<file path="src/rtl/rx_fifo_pkg.sv">
// rx_fifo_pkg: shared types and constants for the receive frame FIFO.
//   rx_state_e  - write-side frame state (IDLE, FRAME, DROP)
//   DROP_CNT_W  - width of the saturating dropped-frame counter
//   ptr_width() - pointer width for a given depth (address bits + wrap bit)
package rx_fifo_pkg;

  typedef enum logic [1:0] {
    IDLE  = 2'd0,
    FRAME = 2'd1,
    DROP  = 2'd2
  } rx_state_e;

  localparam int unsigned DROP_CNT_W = 16;

  // One extra bit beyond the address lets full and empty be told apart on wrap.
  function automatic int unsigned ptr_width(input int unsigned depth);
    return $clog2(depth) + 1;
  endfunction

endpackage

</file>
<file path="src/rtl/fifo_sdp_ram.sv">
// fifo_sdp_ram: simple dual-port storage, registered write, asynchronous read.
//   i_clk   - clock
//   i_we    - write enable
//   i_waddr - write address
//   i_wdata - write data
//   i_raddr - read address
//   o_rdata - read data (combinational from i_raddr)
module fifo_sdp_ram #(
  parameter int unsigned WIDTH = 9,
  parameter int unsigned AW    = 4
) (
  input  logic             i_clk,
  input  logic             i_we,
  input  logic [AW-1:0]    i_waddr,
  input  logic [WIDTH-1:0] i_wdata,
  input  logic [AW-1:0]    i_raddr,
  output logic [WIDTH-1:0] o_rdata
);

  logic [WIDTH-1:0] r_mem [2**AW];

  always_ff @(posedge i_clk) begin
    if (i_we) begin
      r_mem[i_waddr] <= i_wdata;
    end
  end

  assign o_rdata = r_mem[i_raddr];

endmodule

</file>
<file path="src/rtl/rx_frame_fifo.sv">
// rx_frame_fifo: single-clock frame FIFO. Bytes are written speculatively and
// become visible only once the frame's last byte is accepted; overflowed or
// aborted frames are rewound and dropped whole.
//   clkIn, rstIn        - clock, synchronous active-high reset
//   wrDataIn/ValidIn/LastIn/AbortIn - write side, no backpressure
//   rdDataOut/ValidOut/LastOut, rdReadyIn - first-word-fall-through read side
//   almostFullOut       - registered, occupancy >= AFULL_LEVEL
//   overflowOut         - one-cycle pulse after a write hit a full buffer
//   frameCountOut       - committed frames not yet fully read
//   dropCountOut        - dropped frames, saturating
module rx_frame_fifo #(
  parameter int unsigned DATA_WIDTH  = 8,
  parameter int unsigned DEPTH       = 16,
  parameter int unsigned AFULL_LEVEL = DEPTH - 4
) (
  input  logic                                clkIn,
  input  logic                                rstIn,
  input  logic [DATA_WIDTH-1:0]               wrDataIn,
  input  logic                                wrValidIn,
  input  logic                                wrLastIn,
  input  logic                                wrAbortIn,
  output logic [DATA_WIDTH-1:0]               rdDataOut,
  output logic                                rdValidOut,
  output logic                                rdLastOut,
  input  logic                                rdReadyIn,
  output logic                                almostFullOut,
  output logic                                overflowOut,
  output logic [$clog2(DEPTH+1)-1:0]          frameCountOut,
  output logic [rx_fifo_pkg::DROP_CNT_W-1:0]  dropCountOut
);
  import rx_fifo_pkg::*;

  localparam int unsigned AW  = $clog2(DEPTH);
  localparam int unsigned PW  = ptr_width(DEPTH);
  localparam int unsigned FCW = $clog2(DEPTH + 1);

  logic [PW-1:0]         r_wrPtr, r_commitPtr, r_rdPtr;
  rx_state_e             r_state;
  logic                  r_afull, r_overflow;
  logic [FCW-1:0]        r_frameCount;
  logic [DROP_CNT_W-1:0] r_dropCount;

  logic [PW-1:0]         w_occ, w_wrPtrNext, w_rdPtrNext, w_occNext;
  logic                  w_full, w_abort, w_ovfHit, w_wrAccept, w_commit;
  logic                  w_rewind, w_pop, w_popLast;
  logic [DATA_WIDTH:0]   w_ramRd;

  assign w_occ      = r_wrPtr - r_rdPtr;
  assign w_full     = (w_occ == PW'(DEPTH));
  assign rdValidOut = (r_commitPtr != r_rdPtr);

  always_comb begin
    // Abort outranks overflow and last so every failed frame is counted once.
    w_abort    = wrAbortIn && ((r_state == FRAME) || ((r_state == IDLE) && wrValidIn));
    w_ovfHit   = !w_abort && (r_state != DROP) && wrValidIn && w_full;
    w_wrAccept = !w_abort && (r_state != DROP) && wrValidIn && !w_full;
    w_commit   = w_wrAccept && wrLastIn;
    w_rewind   = w_abort || w_ovfHit;
    w_pop      = rdValidOut && rdReadyIn;
    w_popLast  = w_pop && w_ramRd[DATA_WIDTH];

    w_wrPtrNext = r_wrPtr;
    if (w_rewind) begin
      w_wrPtrNext = r_commitPtr;
    end else if (w_wrAccept) begin
      w_wrPtrNext = r_wrPtr + PW'(1);
    end
    w_rdPtrNext = w_pop ? (r_rdPtr + PW'(1)) : r_rdPtr;
    // Registering next-cycle occupancy keeps almostFullOut aligned with the pointers.
    w_occNext   = w_wrPtrNext - w_rdPtrNext;
  end

  fifo_sdp_ram #(
    .WIDTH (DATA_WIDTH + 1),
    .AW    (AW)
  ) u_ram (
    .i_clk   (clkIn),
    .i_we    (w_wrAccept),
    .i_waddr (r_wrPtr[AW-1:0]),
    .i_wdata ({wrLastIn, wrDataIn}),
    .i_raddr (r_rdPtr[AW-1:0]),
    .o_rdata (w_ramRd)
  );

  assign rdDataOut     = rdValidOut ? w_ramRd[DATA_WIDTH-1:0] : '0;
  assign rdLastOut     = rdValidOut & w_ramRd[DATA_WIDTH];
  assign almostFullOut = r_afull;
  assign overflowOut   = r_overflow;
  assign frameCountOut = r_frameCount;
  assign dropCountOut  = r_dropCount;

  always_ff @(posedge clkIn) begin
    if (rstIn) begin
      r_wrPtr      <= '0;
      r_commitPtr  <= '0;
      r_rdPtr      <= '0;
      r_state      <= IDLE;
      r_afull      <= 1'b0;
      r_overflow   <= 1'b0;
      r_frameCount <= '0;
      r_dropCount  <= '0;
    end else begin
      r_wrPtr    <= w_wrPtrNext;
      r_rdPtr    <= w_rdPtrNext;
      r_overflow <= w_ovfHit;
      r_afull    <= (w_occNext >= PW'(AFULL_LEVEL));

      if (w_commit) begin
        r_commitPtr <= r_wrPtr + PW'(1);
      end

      if (w_rewind && (r_dropCount != '1)) begin
        r_dropCount <= r_dropCount + DROP_CNT_W'(1);
      end

      if (w_commit && !w_popLast) begin
        r_frameCount <= r_frameCount + FCW'(1);
      end else if (!w_commit && w_popLast) begin
        r_frameCount <= r_frameCount - FCW'(1);
      end

      case (r_state)
        IDLE, FRAME: begin
          if (w_abort) begin
            r_state <= IDLE;
          end else if (wrValidIn) begin
            if (w_full) begin
              r_state <= wrLastIn ? IDLE : DROP;
            end else begin
              r_state <= wrLastIn ? IDLE : FRAME;
            end
          end
        end
        DROP: begin
          if (wrValidIn && wrLastIn) begin
            r_state <= IDLE;
          end
        end
        default: r_state <= IDLE;
      endcase
    end
  end

endmodule

</file>
<file path="config.mk">
export PLATFORM = asap7
export DESIGN_NAME = rx_frame_fifo
export DESIGN_NICKNAME = d
export VERILOG_FILES = /design/src/rtl/rx_fifo_pkg.sv /design/src/rtl/fifo_sdp_ram.sv /design/src/rtl/rx_frame_fifo.sv
export SDC_FILE = /design/constraint.sdc
export NUM_CORES = 1
export LEC_CHECK = 0
export ABC_CLOCK_PERIOD_IN_PS = 885
export BUFFER_PORTS_ARGS = -buffer_cell BUFx4_ASAP7_75t_R
export CAP_MARGIN = 20
export CORE_MARGIN = 1
export CORE_UTILIZATION = 55
export CORNER = WC
export CTS_CLUSTER_SIZE = 30
export DETAILED_ROUTE_END_ITERATION = 8
export GPL_ROUTABILITY_DRIVEN = 0
export GPL_TIMING_DRIVEN = 0
export PLACE_DENSITY_LB_ADDON = 0.08
export SLEW_MARGIN = 30
export SYNTH_ARGS = -nofsm -noshare
export SYNTH_HDL_FRONTEND = slang
export SYNTH_HIERARCHICAL = 1
export SYNTH_MINIMUM_KEEP_SIZE = 0
export SYNTH_SLANG_ARGS = --single-unit
</file>
<file path="constraint.sdc">
# times in ps, capacitances in fF
create_clock -name clkIn -period 885 [get_ports clkIn]
set_input_delay 88.5 -clock clkIn [delete_from_list [all_inputs] [get_ports clkIn]]
set_output_delay 88.5 -clock clkIn [all_outputs]
set_load 1 [all_outputs]
</file>
* Word-level counts from Yosys, hierarchy flattened
Memories as Yosys holds them, arrays and structs flattened. A register that Yosys moved wholly into a read port is not among the register bits. Cells that the tools add are included.
Word-level totals: memories kept 1, bits in writable memories 144, input bits 14, register bits after elaboration 40, output and inout port bits 33
Memory list:
- u_ram.r_mem | words 16, width 9, rd ports 1, clocked after memory_dff 1, wr ports 1, line fifo_sdp_ram.sv:20 | logic [WIDTH-1:0] r_mem [2**AW];
Cells by class: eq/ne operators 8, order comparisons 1, multiplexer cells 16, reductions and logical operators 23, bitwise operators 1, $add $sub $neg 7
Operators by type and width (number):
- 5-bit 2-to-1 mux | 5
- 16-bit by 1-bit adder with 16-bit output (second input constant) | 1
- 16-bit != test (second input constant) | 1
- 5-bit by 1-bit adder with 5-bit output (second input constant) | 3
- 1-bit logical AND | 13
- 2-bit 2-to-1 mux | 5
- 5-bit subtractor | 2
- 8-bit 2-to-1 mux | 1
- 5-bit == test (second input constant) | 1
- 5-bit by 4-bit >= comparator with 1-bit output (second input constant) | 1
- 5-bit != test | 1
- 5-bit by 1-bit subtractor with 5-bit output (second input constant) | 1
- 1-bit zero test | 4
- 4-bit 2-to-1 mux | 1
- 2-bit != test (second input constant) | 2
- 2-bit case mux with 2 select lines | 1
- 1-bit 2-to-1 mux | 3
- 3-bit != test (second input constant) | 1
- 2-bit by 1-bit == test with 1-bit output (second input constant) | 1
- 2-bit == test (second input constant) | 1
- 2-bit zero test | 1
- 1-bit logical OR | 2
- 2-bit AND reduction | 1
- 2-bit nonzero test | 1
- 2 further kinds | 2

* Longest topological paths before layout
Gate-level depths: netlist of the first run.
depth in word-level cells 13, gate-level depth with buffers 15

* Modules after synthesis
Netlist of the first run, hierarchy kept.
By module, submodules not included:
- fifo_sdp_ram | instances 1, sequential area each 41.990 µm², area each 101.943 µm², cells an instance 773
- rx_frame_fifo | instances 1, sequential area each 11.664 µm², area each 36.887 µm², cells an instance 291

* Worst setup path before layout of the first run
No wires, ideal clock.
path type reg2reg, start register r_rdPtr[1], end register r_frameCount[3] (netlist: frameCountOut[3]), slack 207.2 ps, data required time 856.9 ps, period minus slack after synthesis 677.8 ps, setup time 28.1 ps, buffers on the path 3, cell stages (with the launch flop) 16, data arrival time 649.6 ps, cells stage by stage DFFHQNx1 -> INVx2 -> BUFx6f -> BUFx12f -> BUFx3 -> OA211x2 -> OA33x2 -> AND2x4 -> AND3x1 -> NOR2x2 -> MAJx2 -> FAx1 -> NOR2x1 -> AO21x1 -> XNOR2x2 -> AND2x2
Between the ends: word-level cells in the longest chain between the ends 8
RTL lines:
- from (decl) | line rx_frame_fifo.sv:37 | logic [PW-1:0] r_wrPtr, r_commitPtr, r_rdPtr;
- from (signal assigned) | line rx_frame_fifo.sv:104 | r_rdPtr <= w_rdPtrNext;
- 5-bit subtractor | line rx_frame_fifo.sv:48 | assign w_occ = r_wrPtr - r_rdPtr;
- 5-bit == test | line rx_frame_fifo.sv:49 | assign w_full = (w_occ == PW'(DEPTH));
- 1-bit zero test | line rx_frame_fifo.sv:56 | w_wrAccept = !w_abort && (r_state != DROP) && wrValidIn && !w_full;
- 1-bit logical AND | line rx_frame_fifo.sv:56
- 1-bit logical AND | line rx_frame_fifo.sv:57 | w_commit = w_wrAccept && wrLastIn;
- 1-bit zero test | line rx_frame_fifo.sv:118 | end else if (!w_commit && w_popLast) begin
- 1-bit logical AND | line rx_frame_fifo.sv:118
- 2-bit nonzero test (no source line)
- to (signal assigned) | line rx_frame_fifo.sv:117 | r_frameCount <= r_frameCount + FCW'(1);
- to (signal assigned) | line rx_frame_fifo.sv:119 | r_frameCount <= r_frameCount - FCW'(1);
- to (decl) | line rx_frame_fifo.sv:40 | logic [FCW-1:0] r_frameCount;
Parallel ways exist; a longest one is shown, timed or not. A chain may end at the register's enable or synchronous reset.

* Worst setup path in the final report of the first run
start register r_rdPtr[0], end register r_frameCount[3] (netlist: frameCountOut[3])
The elaborated chain is that of the path after synthesis.

==> impl_metrics.csv, run 1 <==
group,metric,value,unit
yosys,synth_top_area_share,38.65,%
job,cap_violations,0,
yosys,ys_warn_count,33,
floorplanning,ios,47,
placed_design,postPlaceCellArea,146.9,um2
routing,drt_iter0_drc,191,
clock_tree,ctsLongestPathBuffers,2,
final_layout,antenna_cells,0,
sta,max_freq,1326,MHz
routing,m4_length,214,um
sta,maxSlewHeadroom,60.90,%
floorplanning,coreArea,247.8,um2
yosys,synth_area,138.8,um2
final_layout,layout-drive-gt1-share,41.94,%
outcome,outcome,"finished clean",
floorplanning,start_util,56.03,%
clock_tree,hold_buffers,0,
yosys,synthTopCellsByArea,"DFFHQNx1 (39%), NAND2x1 (13%), OA21x2 (8.5%), OA211x2 (6.6%), INVx1 (3.4%)",
clock_tree,cts_setup_buffers,0,
power_and_ir_drop,leakage,2162,nW
clock_tree,tritoncts,"done",
floorplanning,die_w,17.89,um
routing,antenna_left,0,
yosys,syn-num-nets,1079,
yosys,yosys.cell_count.top_type,"NAND2x1",
critical_path,critPathMaxFanout,18,
clock_tree,cts_sinks,184,
sta,finalHoldViolations,0,
yosys,synth_cell_types,45,
sta,rsz0062_at_grt,"no",
critical_path,cp.required,989,ps
sta,min_period_over_period,85.23,%
critical_path,end_kind,"flop",
critical_path,startpoint_type,"flop",
routing,wl_m2,1169,um
final_layout,final_area,153.1,um2
sta,worstMarginPinSlew,125.1,ps
clock_tree,insertion_delay,126,ps
yosys,ys_ff_latch,184,
hold_path,hp-class,"primary input to flop",
routing,via_per_inst,7.390,
yosys,synth_common_cells,"NAND2x1 (199), DFFHQNx1 (184), OA21x2 (116), INVx1 (109), OA211x2 (78)",
clock_tree,path_clk_slew,26,ps
sta,finalCriticalPeriod,754.2,ps
sta,setup_viol,0,
global_routing,gr-total-overflow,0,
yosys,ys_seq_area_share,38.65,%
placed_design,port_buffers,46,
floorplanning,die-area,319.9,um2
routing,m3_length,1549,um
final_layout,area_growth,10.27,%
floorplanning,die_height,17.89,um
global_routing,first_global_vias,8469,
routing,drtPass1Iterations,4,
routing,drc_errors,0,
sta,slew_violations,0,
sta,fin_tns_setup,0,ps
global_routing,grt_max_degree,19,
routing,via_count,9296,
yosys,synth_largest_area_cell,"DFFHQNx1",
yosys,synth.avg_cell_area,0.1305,um2
critical_path,path_class,"flop to flop",
global_routing,grt_first_pass_wirelength,4524,um
routing,wl_per_cell,2.373,um
final_layout,finalNetCount,1144,
clock_tree,cts_buffers,17,
sta,clock-skew-final,8.573,ps
power_and_ir_drop,powerDensity,3664,nW/um2
floorplanning,core.rowCount,58,
yosys,syn_inst,1064,
power_and_ir_drop,ir_worst_vdd,2.596,mV
yosys,async_reset_ff_share,0,%
yosys,ys.flop_type,"DFFHQNx1",
clock_tree,cts_root_buf,"BUFx4",
clock_tree,cts_resized,0,
critical_path,worstPathArrival,858,ps
routing,routed_wl,2985,um
placed_design,dpl.hpwl,2126,um
clock_tree,htreeDepth,4,
global_routing,grt_usage,11.28,%
## path summary, 6_finish.rpt
kind,startpoint,to,slack [ps],cells past startpoint
worst max-delay path,r_rdPtr[0]$_SDFF_PP0_,frameCountOut[3]$_SDFFE_PP0P_,131,14
worst min-delay path,wrAbortIn,r_state[0]$_SDFFE_PP0P_,5,3
worst max register to register,r_rdPtr[0]$_SDFF_PP0_,frameCountOut[3]$_SDFFE_PP0P_,131,14
worst min register to register,u_ram/r_mem[9][3]$_DFFE_PP_,u_ram/r_mem[9][3]$_DFFE_PP_,98,2
## registers in the layout, indices dropped and copies added (netlist names), 2 cells and up
name           cells
dropCountOut      16
frameCountOut      5
r_commitPtr        5
r_rdPtr            5
r_state            2
r_wrPtr            5
u_ram/r_mem      144
## cells by family (layout without fill, tap and decap cells)
kind of cell	count (synthesis)	after routing	synth area share, %
simple gates	361	361	23.90
buf+inv	200	278	10.80
flops	184	184	38.65
xor+xnor	32	32	3.739
compound gates	285	285	22.67
fa+ha+maj	2	2	0.2415
## through the flow
step | std cells | power (mW) | utilization, % | hold slack [ps] | worst slack [ps]
after global placement | 1226 | 0.3953 | 59.29 | 95.93 | 141.2
after CTS | 1258 | 0.5621 | 61.79 | 1.763 | 134.6
after floorplan | 1064 | 0.3680 | - | 94.60 | 207.2
after detailed placement | 1226 | 0.3958 | 59.29 | 97.03 | 136.5
final | 1258 | 0.5609 | 61.79 | 4.886 | 130.8
after global routing | 1258 | 0.5747 | 61.79 | 0.5750 | 103.1
## placed cells by master, fill, tap and decap left out, types with 30 or more instances in the layout
master / Yosys / final
BUFx4: 0 / 47
OA21x2: 116 / 116
NAND2x1: 199 / 199
AND2x2: 32 / 32
OA211x2: 78 / 78
BUFx2: 28 / 30
NOR2x1: 49 / 49
AO21x1: 45 / 45
DFFHQNx1: 184 / 184
INVx1: 109 / 109
## critical path: stages, from the launching register on
cell and delay [ps]:
DFFHQNx1 104, INVx2 67, INVx2 52, BUFx2 59
OA211x2 48, OA33x2 40, AND2x4 29, AND3x1 56
NOR2x2 35, MAJx2 52, FAx1 42, NOR2x1 31
AO21x1 38, XNOR2x2 43, AND2x2 28
## metal layers
metal / GRT usage [%] / part of all wire [%] / vias to the layer above
M1: - / - / 3660
M2: 25.94 / 39 / 5147
M3: 24.41 / 52 / 443
M4: 2.033 / 7.2 / 46
M5: 2.127 / 1.7 / 0
M6: 0 / 0 / 0
M7: 0 / 0 / -
## where the power goes
part	leakage, nW	switching (mW)	internal, mW
combinational	1460	0.0555	0.0856
sequential	583	0.0156	0.231
clock	116	0.0757	0.0955
## layout make-up
type	count	area (um2)
plain buffers	80	9.535
clock buffers	24	4.913
clock inverters	8	1.268
fillers	1343	94.68
inverters	120	5.453
multi-input cells	680	70.19
flip-flops and latches	184	53.65
well taps	116	3.383
repair buffers	46	4.695
No activity file was read; power rests on OpenSTA's default activity.
==> run 2: changes to the inputs <==
Settings changed: BUFFER_PORTS_ARGS -buffer_cell BUFx4_ASAP7_75t_R to -buffer_cell BUFx2_ASAP7_75t_R.
==> run 2 against run 1 <==
Compared with the run above: global-route usage down 0.062 points; routed wire length up 0.10%; via count up 0.87%; power down 0.90%; non-clock buffer count up 1; clock power about the same; critical path type unchanged; fmax up 0.21%; critical endpoint unchanged; register-to-register slack better by 2 ps; sequential share of layout area up 0.32 points.
==> impl_metrics.csv, run 2 (synthesis gave the netlist of run 1 again) <==
group,metric,value,unit
outcome,outcome,"finished clean",
hold_path,hp-class,"primary input to flop",
routing,wl_per_cell,2.375,um
routing,antenna_left,0,
final_layout,final_common_cell,"NAND2x1",
sta,maxSlewHeadroom,60.99,%
critical_path,cp.required,990,ps
critical_path,path_class,"flop to flop",
placed_design,dpl.hpwl,2134,um
routing,drt_iter0_drc,199,
sta,finalHoldViolations,0,
sta,layout_setup_ws,132.4,ps
global_routing,grt_first_pass_wirelength,4464,um
hold_path,whs_path_depth,2,
clock_tree,cts_sinks,184,
final_layout,final_area,151.7,um2
critical_path,rrSetupSlack,132,ps
critical_path,r2r-start,"r_rdPtr[0]$_SDFF_PP0_",
routing,drc_errors,0,
final_layout,layout_common_cells,"NAND2x1 (199), DFFHQNx1 (184), OA21x2 (116), INVx1 (109), OA211x2 (78)",
clock_tree,cts_root_buf,"BUFx4",
sta,clock-skew-final,8.961,ps
final_layout,fillers,1312,
hold_path,holdPathEnd,"u_ram/r_mem[7][7]$_DFFE_PP_",
floorplanning,coreArea,247.8,um2
critical_path,slowest_delay,103,ps
critical_path,critPathMaxFanout,18,
routing,wl_m2,1135,um
critical_path,crit_slowest_cell,"DFFHQNx1",
hold_path,min_from,"wrDataIn[7]",
sta,min_period_over_period,85.04,%
floorplanning,die_w,17.89,um
sta,rsz0062_at_grt,"no",
floorplanning,die_height,17.89,um
sta,max_freq,1329,MHz
power_and_ir_drop,ir_worst_vdd,2.474,mV
critical_path,end_kind,"flop",
clock_tree,insertion_delay,126,ps
floorplanning,start_util,56.03,%
placed_design,postPlaceCellArea,145.6,um2
critical_path,startpoint_type,"flop",
placed_design,port_buffers,46,
critical_path,worstPathArrival,857,ps
final_layout,largest_register_ffs,144,
critical_path,worstPathCellList,"INVx2, INVx2, BUFx2, OA211x2, OA33x2, AND2x4, AND3x1, NOR2x2, MAJx2, FAx1, NOR2x1, AO21x1, XNOR2x2, AND2x2",
critical_path,crit_start,"r_rdPtr[0]$_SDFF_PP0_",
clock_tree,tritoncts,"done",
power_and_ir_drop,powerDensity,3664,nW/um2
critical_path,crit_top_cell,"INVx2",
routing,via_per_inst,7.454,
clock_tree,cts_setup_buffers,0,
final_layout,antenna_cells,0,
final_layout,layout-drive-gt1-share,41.94,%
final_layout,area_growth,9.283,%
placed_design,placed_cells,1226,
final_layout,finalNetCount,1145,
final_layout,final_cells,1258,
floorplanning,core.rowCount,58,
power_and_ir_drop,leakage,2102,nW
global_routing,first_global_vias,8258,
floorplanning,ios,47,
critical_path,r2r_cells,14,
routing,routed_wl,2988,um
critical_path,r2r_end,"frameCountOut[3]$_SDFFE_PP0P_",
clock_tree,htreeDepth,4,
placed_design,dpl_worst_slack,139.9,ps
final_layout,top_register,"u_ram/r_mem",
global_routing,gr-total-overflow,0,
clock_tree,path_clk_slew,27,ps
clock_tree,ctsLongestPathBuffers,2,
sta,fin_tns_setup,0,ps
routing,drtPass1Iterations,4,
job,cap_violations,0,
routing,highest_layer,"M5",
sta,worstMarginPinSlew,124.8,ps
clock_tree,cts_buffers,17,
power_and_ir_drop,p_total,555.9,uW
sta,finalCriticalPeriod,752.6,ps
routing,m3_length,1592,um
sta,slew_violations,0,
routing,via_count,9377,
routing,m4_length,219,um
global_routing,grt_max_degree,19,
global_routing,grt_usage,11.22,%
floorplanning,die-area,319.9,um2
sta,setup_viol,0,
==> run 2: changes by cell type in the layout (fill, tap and decap cells not counted) <==
cell and delta:
BUFx2 +46, BUFx4 -46, CKINVDCx6p67 -1, CKINVDCx8 +1
==> run 2: worst max-delay path by stage <==
stage | slack (ps) | endpoint | cells after the start
2_1_floorplan | 207 | frameCountOut[3]$_SDFFE_PP0P_ | 15
3_3_place_gp | 142 | frameCountOut[3]$_SDFFE_PP0P_ | 14
3_5_place_dp | 140 | frameCountOut[3]$_SDFFE_PP0P_ | 14
4_1_cts | 136 | frameCountOut[3]$_SDFFE_PP0P_ | 14
5_1_grt | 108 | frameCountOut[3]$_SDFFE_PP0P_ | 14
6_report | 132 | frameCountOut[3]$_SDFFE_PP0P_ | 14
==> run 2: layer usage <==
layer / GRT usage, % / vias up
M1: - / 3659
M2: 25.55 / 5212
M3: 24.49 / 452
M4: 2.423 / 54
M5: 1.661 / 0
M6: 0 / 0
M7: 0 / -
==> run 2: per-stage QoR <==
step | hold WS (ps) | utilization [%]
after CTS | 8.837 | 61.23
after detailed placement | 97.28 | 58.75
final | 11.99 | 61.23
after global routing | 5.178 | 61.23
after global placement | 96.64 | 58.75
after floorplan | 94.60 | -
==> run 2: layout make-up <==
| cell class | count | area, um2 | share of cell area, % |
|---|---|---|---|
| multi-input combinational | 680 | 70.19 | 46.26 |
| sequential | 184 | 53.65 | 35.36 |
| buffer | 80 | 9.535 | 6.285 |
| inverter | 120 | 5.453 | 3.594 |
| clock buffer | 23 | 4.841 | 3.190 |
| timing repair buffer | 47 | 3.426 | 2.258 |
| tap | 116 | 3.383 | 2.229 |
| clock inverter | 8 | 1.239 | 0.8168 |
==> run 2: repair_timing <==
item | in CTS | in global routing
gates resized for setup | 0 | 0
hold buffers | 1 | 0
endpoints found under the hold margin | 1 | 0
==> run 2: where the power goes <==
| group | total [mW] | switching [mW] | internal (mW) |
|---|---|---|---|
| combinational | 0.138 | 0.0552 | 0.0816 |
| clock | 0.170 | 0.0757 | 0.0947 |
| sequential | 0.247 | 0.0157 | 0.231 |
==> run 2: critical path, delay by kind of cell, from the launching register on <==
kind            cells  cell delay, ps
simple gates        5             180
compound gates      3             127
flops               1             103
fa+ha+maj           2              94
buf+inv             3             177
xor+xnor            1              43
==> run 3: changes to the inputs <==
Settings changed: BUFFER_PORTS_ARGS -buffer_cell BUFx2_ASAP7_75t_R to -buffer_cell BUFx4_ASAP7_75t_R, CORE_ASPECT_RATIO set to 0.5.
==> run 3 against run 2 <==
Compared with the run above: global-route usage grew 0.35 points; first-iteration DRC count grew 11%; power grew 8.8%; sequential power is essentially flat; routed wire length grew 2.4%; fmax shrank 1.7%; count of clock-buffer cells in the layout grew 1; hold slack gained 5.9 ps; register-to-register slack lost 13 ps; critical path depth is the same; critical endpoint unchanged; largest cell class unchanged.
==> impl_metrics.csv, run 3 (synthesis gave the netlist of run 1 again) <==
group,metric,value,unit
outcome,outcome,"finished clean",
critical_path,startpoint_type,"flop",
routing,drtPass1Iterations,4,
sta,maxSlewHeadroom,60.79,%
clock_tree,insertion_delay,115,ps
final_layout,multiInputGateArea,70.19,um2
floorplanning,ios,47,
final_layout,final_area,153.5,um2
critical_path,end_kind,"flop",
global_routing,grt_max_degree,19,
clock_tree,cts_sinks,184,
clock_tree,ctsLongestPathBuffers,2,
clock_tree,hold_buffers,0,
power_and_ir_drop,leakage,2201,nW
clock_tree,cts_root_buf,"BUFx8",
routing,via_per_inst,7.711,
clock_tree,path_clk_slew,21,ps
final_layout,layout_common_cells,"NAND2x1 (199), DFFHQNx1 (184), OA21x2 (116), INVx1 (109), OA211x2 (78)",
global_routing,gr-usage-m2,29.20,%
floorplanning,coreArea,248.1,um2
sta,max_freq,1306,MHz
clock_tree,tritoncts,"done",
sta,finalHoldViolations,0,
final_layout,final_util,61.87,%
power_and_ir_drop,ir_worst_vdd,2.505,mV
final_layout,area_growth,10.56,%
global_routing,first_global_vias,8520,
final_layout,largest_register_ffs,144,
clock_tree,cts_setup_buffers,0,
clock_tree,cts_buffers,17,
job,cap_violations,0,
critical_path,cp.required,977,ps
hold_path,hp-class,"primary input to flop",
routing,wl_per_cell,2.501,um
routing,drc_errors,0,
sta,fin_tns_setup,0,ps
critical_path,worstPathArrival,858,ps
sta,slew_violations,0,
routing,routed_wl,3061,um
final_layout,antenna_cells,0,
power_and_ir_drop,powerDensity,3940,nW/um2
power_and_ir_drop,p_total,604.7,uW
placed_design,port_buffers,46,
final_layout,layout-drive-gt1-share,41.94,%
floorplanning,die_height,13.23,um
sta,setup_viol,0,
global_routing,grt_busiest_layer,"M2",
sta,clock-skew-final,10.25,ps
global_routing,grt_usage,11.57,%
floorplanning,start_util,55.96,%
floorplanning,die-area,323.8,um2
global_routing,grt_use_m3,21.20,%
placed_design,dpl_worst_slack,123.6,ps
final_layout,top_register,"u_ram/r_mem",
sta,worstMarginPinSlew,125.5,ps
placed_design,postPlaceCellArea,145.9,um2
critical_path,path_class,"flop to flop",
final_layout,fillers,1291,
sta,layout_setup_ws,119.1,ps
critical_path,critPathMaxFanout,18,
sta,rsz0062_at_grt,"no",
sta,finalCriticalPeriod,765.9,ps
final_layout,regArea,53.65,um2
placed_design,dpl.hpwl,2196,um
routing,antenna_left,0,
final_layout,finalNetCount,1144,
global_routing,gr-total-overflow,0,
floorplanning,core.rowCount,41,
global_routing,grt_first_pass_wirelength,4617,um
sta,min_period_over_period,86.54,%
clock_tree,cts_resized,0,
floorplanning,die_w,24.47,um
global_routing,grtUsagem4,4.284,%
routing,drt_iter0_drc,220,
clock_tree,htreeDepth,4,
routing,via_count,9438,
final_layout,final_common_cell,"NAND2x1",
run 3: changes by cell type in the layout (fill, tap and decap cells not counted), sizes merged:
cell | before | now
CKINVDC | 2 | 1
INV | 126 | 127
run 3: path summary, 6_finish.rpt:
path | start | slack (ps) | to | cells after the start
max | r_rdPtr[0]$_SDFF_PP0_ | 119 | frameCountOut[3]$_SDFFE_PP0P_ | 14
min | wrAbortIn | 18 | r_state[0]$_SDFFE_PP0P_ | 3
max reg2reg | r_rdPtr[0]$_SDFF_PP0_ | 119 | frameCountOut[3]$_SDFFE_PP0P_ | 14
min reg2reg | u_ram/r_mem[8][4]$_DFFE_PP_ | 98 | u_ram/r_mem[8][4]$_DFFE_PP_ | 2
run 3: critical path, cell delays in order (launching register included):
cell	delay (ps)
DFFHQNx1	104
INVx2	69
INVx2	54
BUFx2	57
OA211x2	48
OA33x2	44
AND2x4	32
AND3x1	57
NOR2x2	36
MAJx2	52
FAx1	42
NOR2x1	31
AO21x1	38
XNOR2x2	43
AND2x2	28
run 3: layer usage:
layer  routed length (um)  vias up  part of all wire (%)
M1                      -     3660                     -
M2                   1292     5148                    42
M3                   1374      564                    45
M4                    335       64                    11
M5                     55        2                   1.8
M6                      3        0                 0.098
M7                      0        -                     0
run 3: power breakdown:
part,switching [mW],internal (mW)
sequential,0.0164,0.232
clock,0.0811,0.130
combinational,0.0578,0.0856
total,0.155,0.447
run 3: cell type report:
cell class	instances	share of cell area [%]
plain buffers	80	6.212
clock buffers	24	4.379
clock inverters	8	0.5604
inverters	120	3.552
multi-input cells	680	45.73
flip-flops and latches	184	34.95
well taps	82	1.558
repair buffers	46	3.059
run 3: per-stage QoR:
stage	hold WS [ps]	instances
floorplan	94.60	1064
global placement	97.23	1192
detailed placement	96.78	1192
CTS	14.04	1224
global route	14.09	1224
finish	17.84	1224
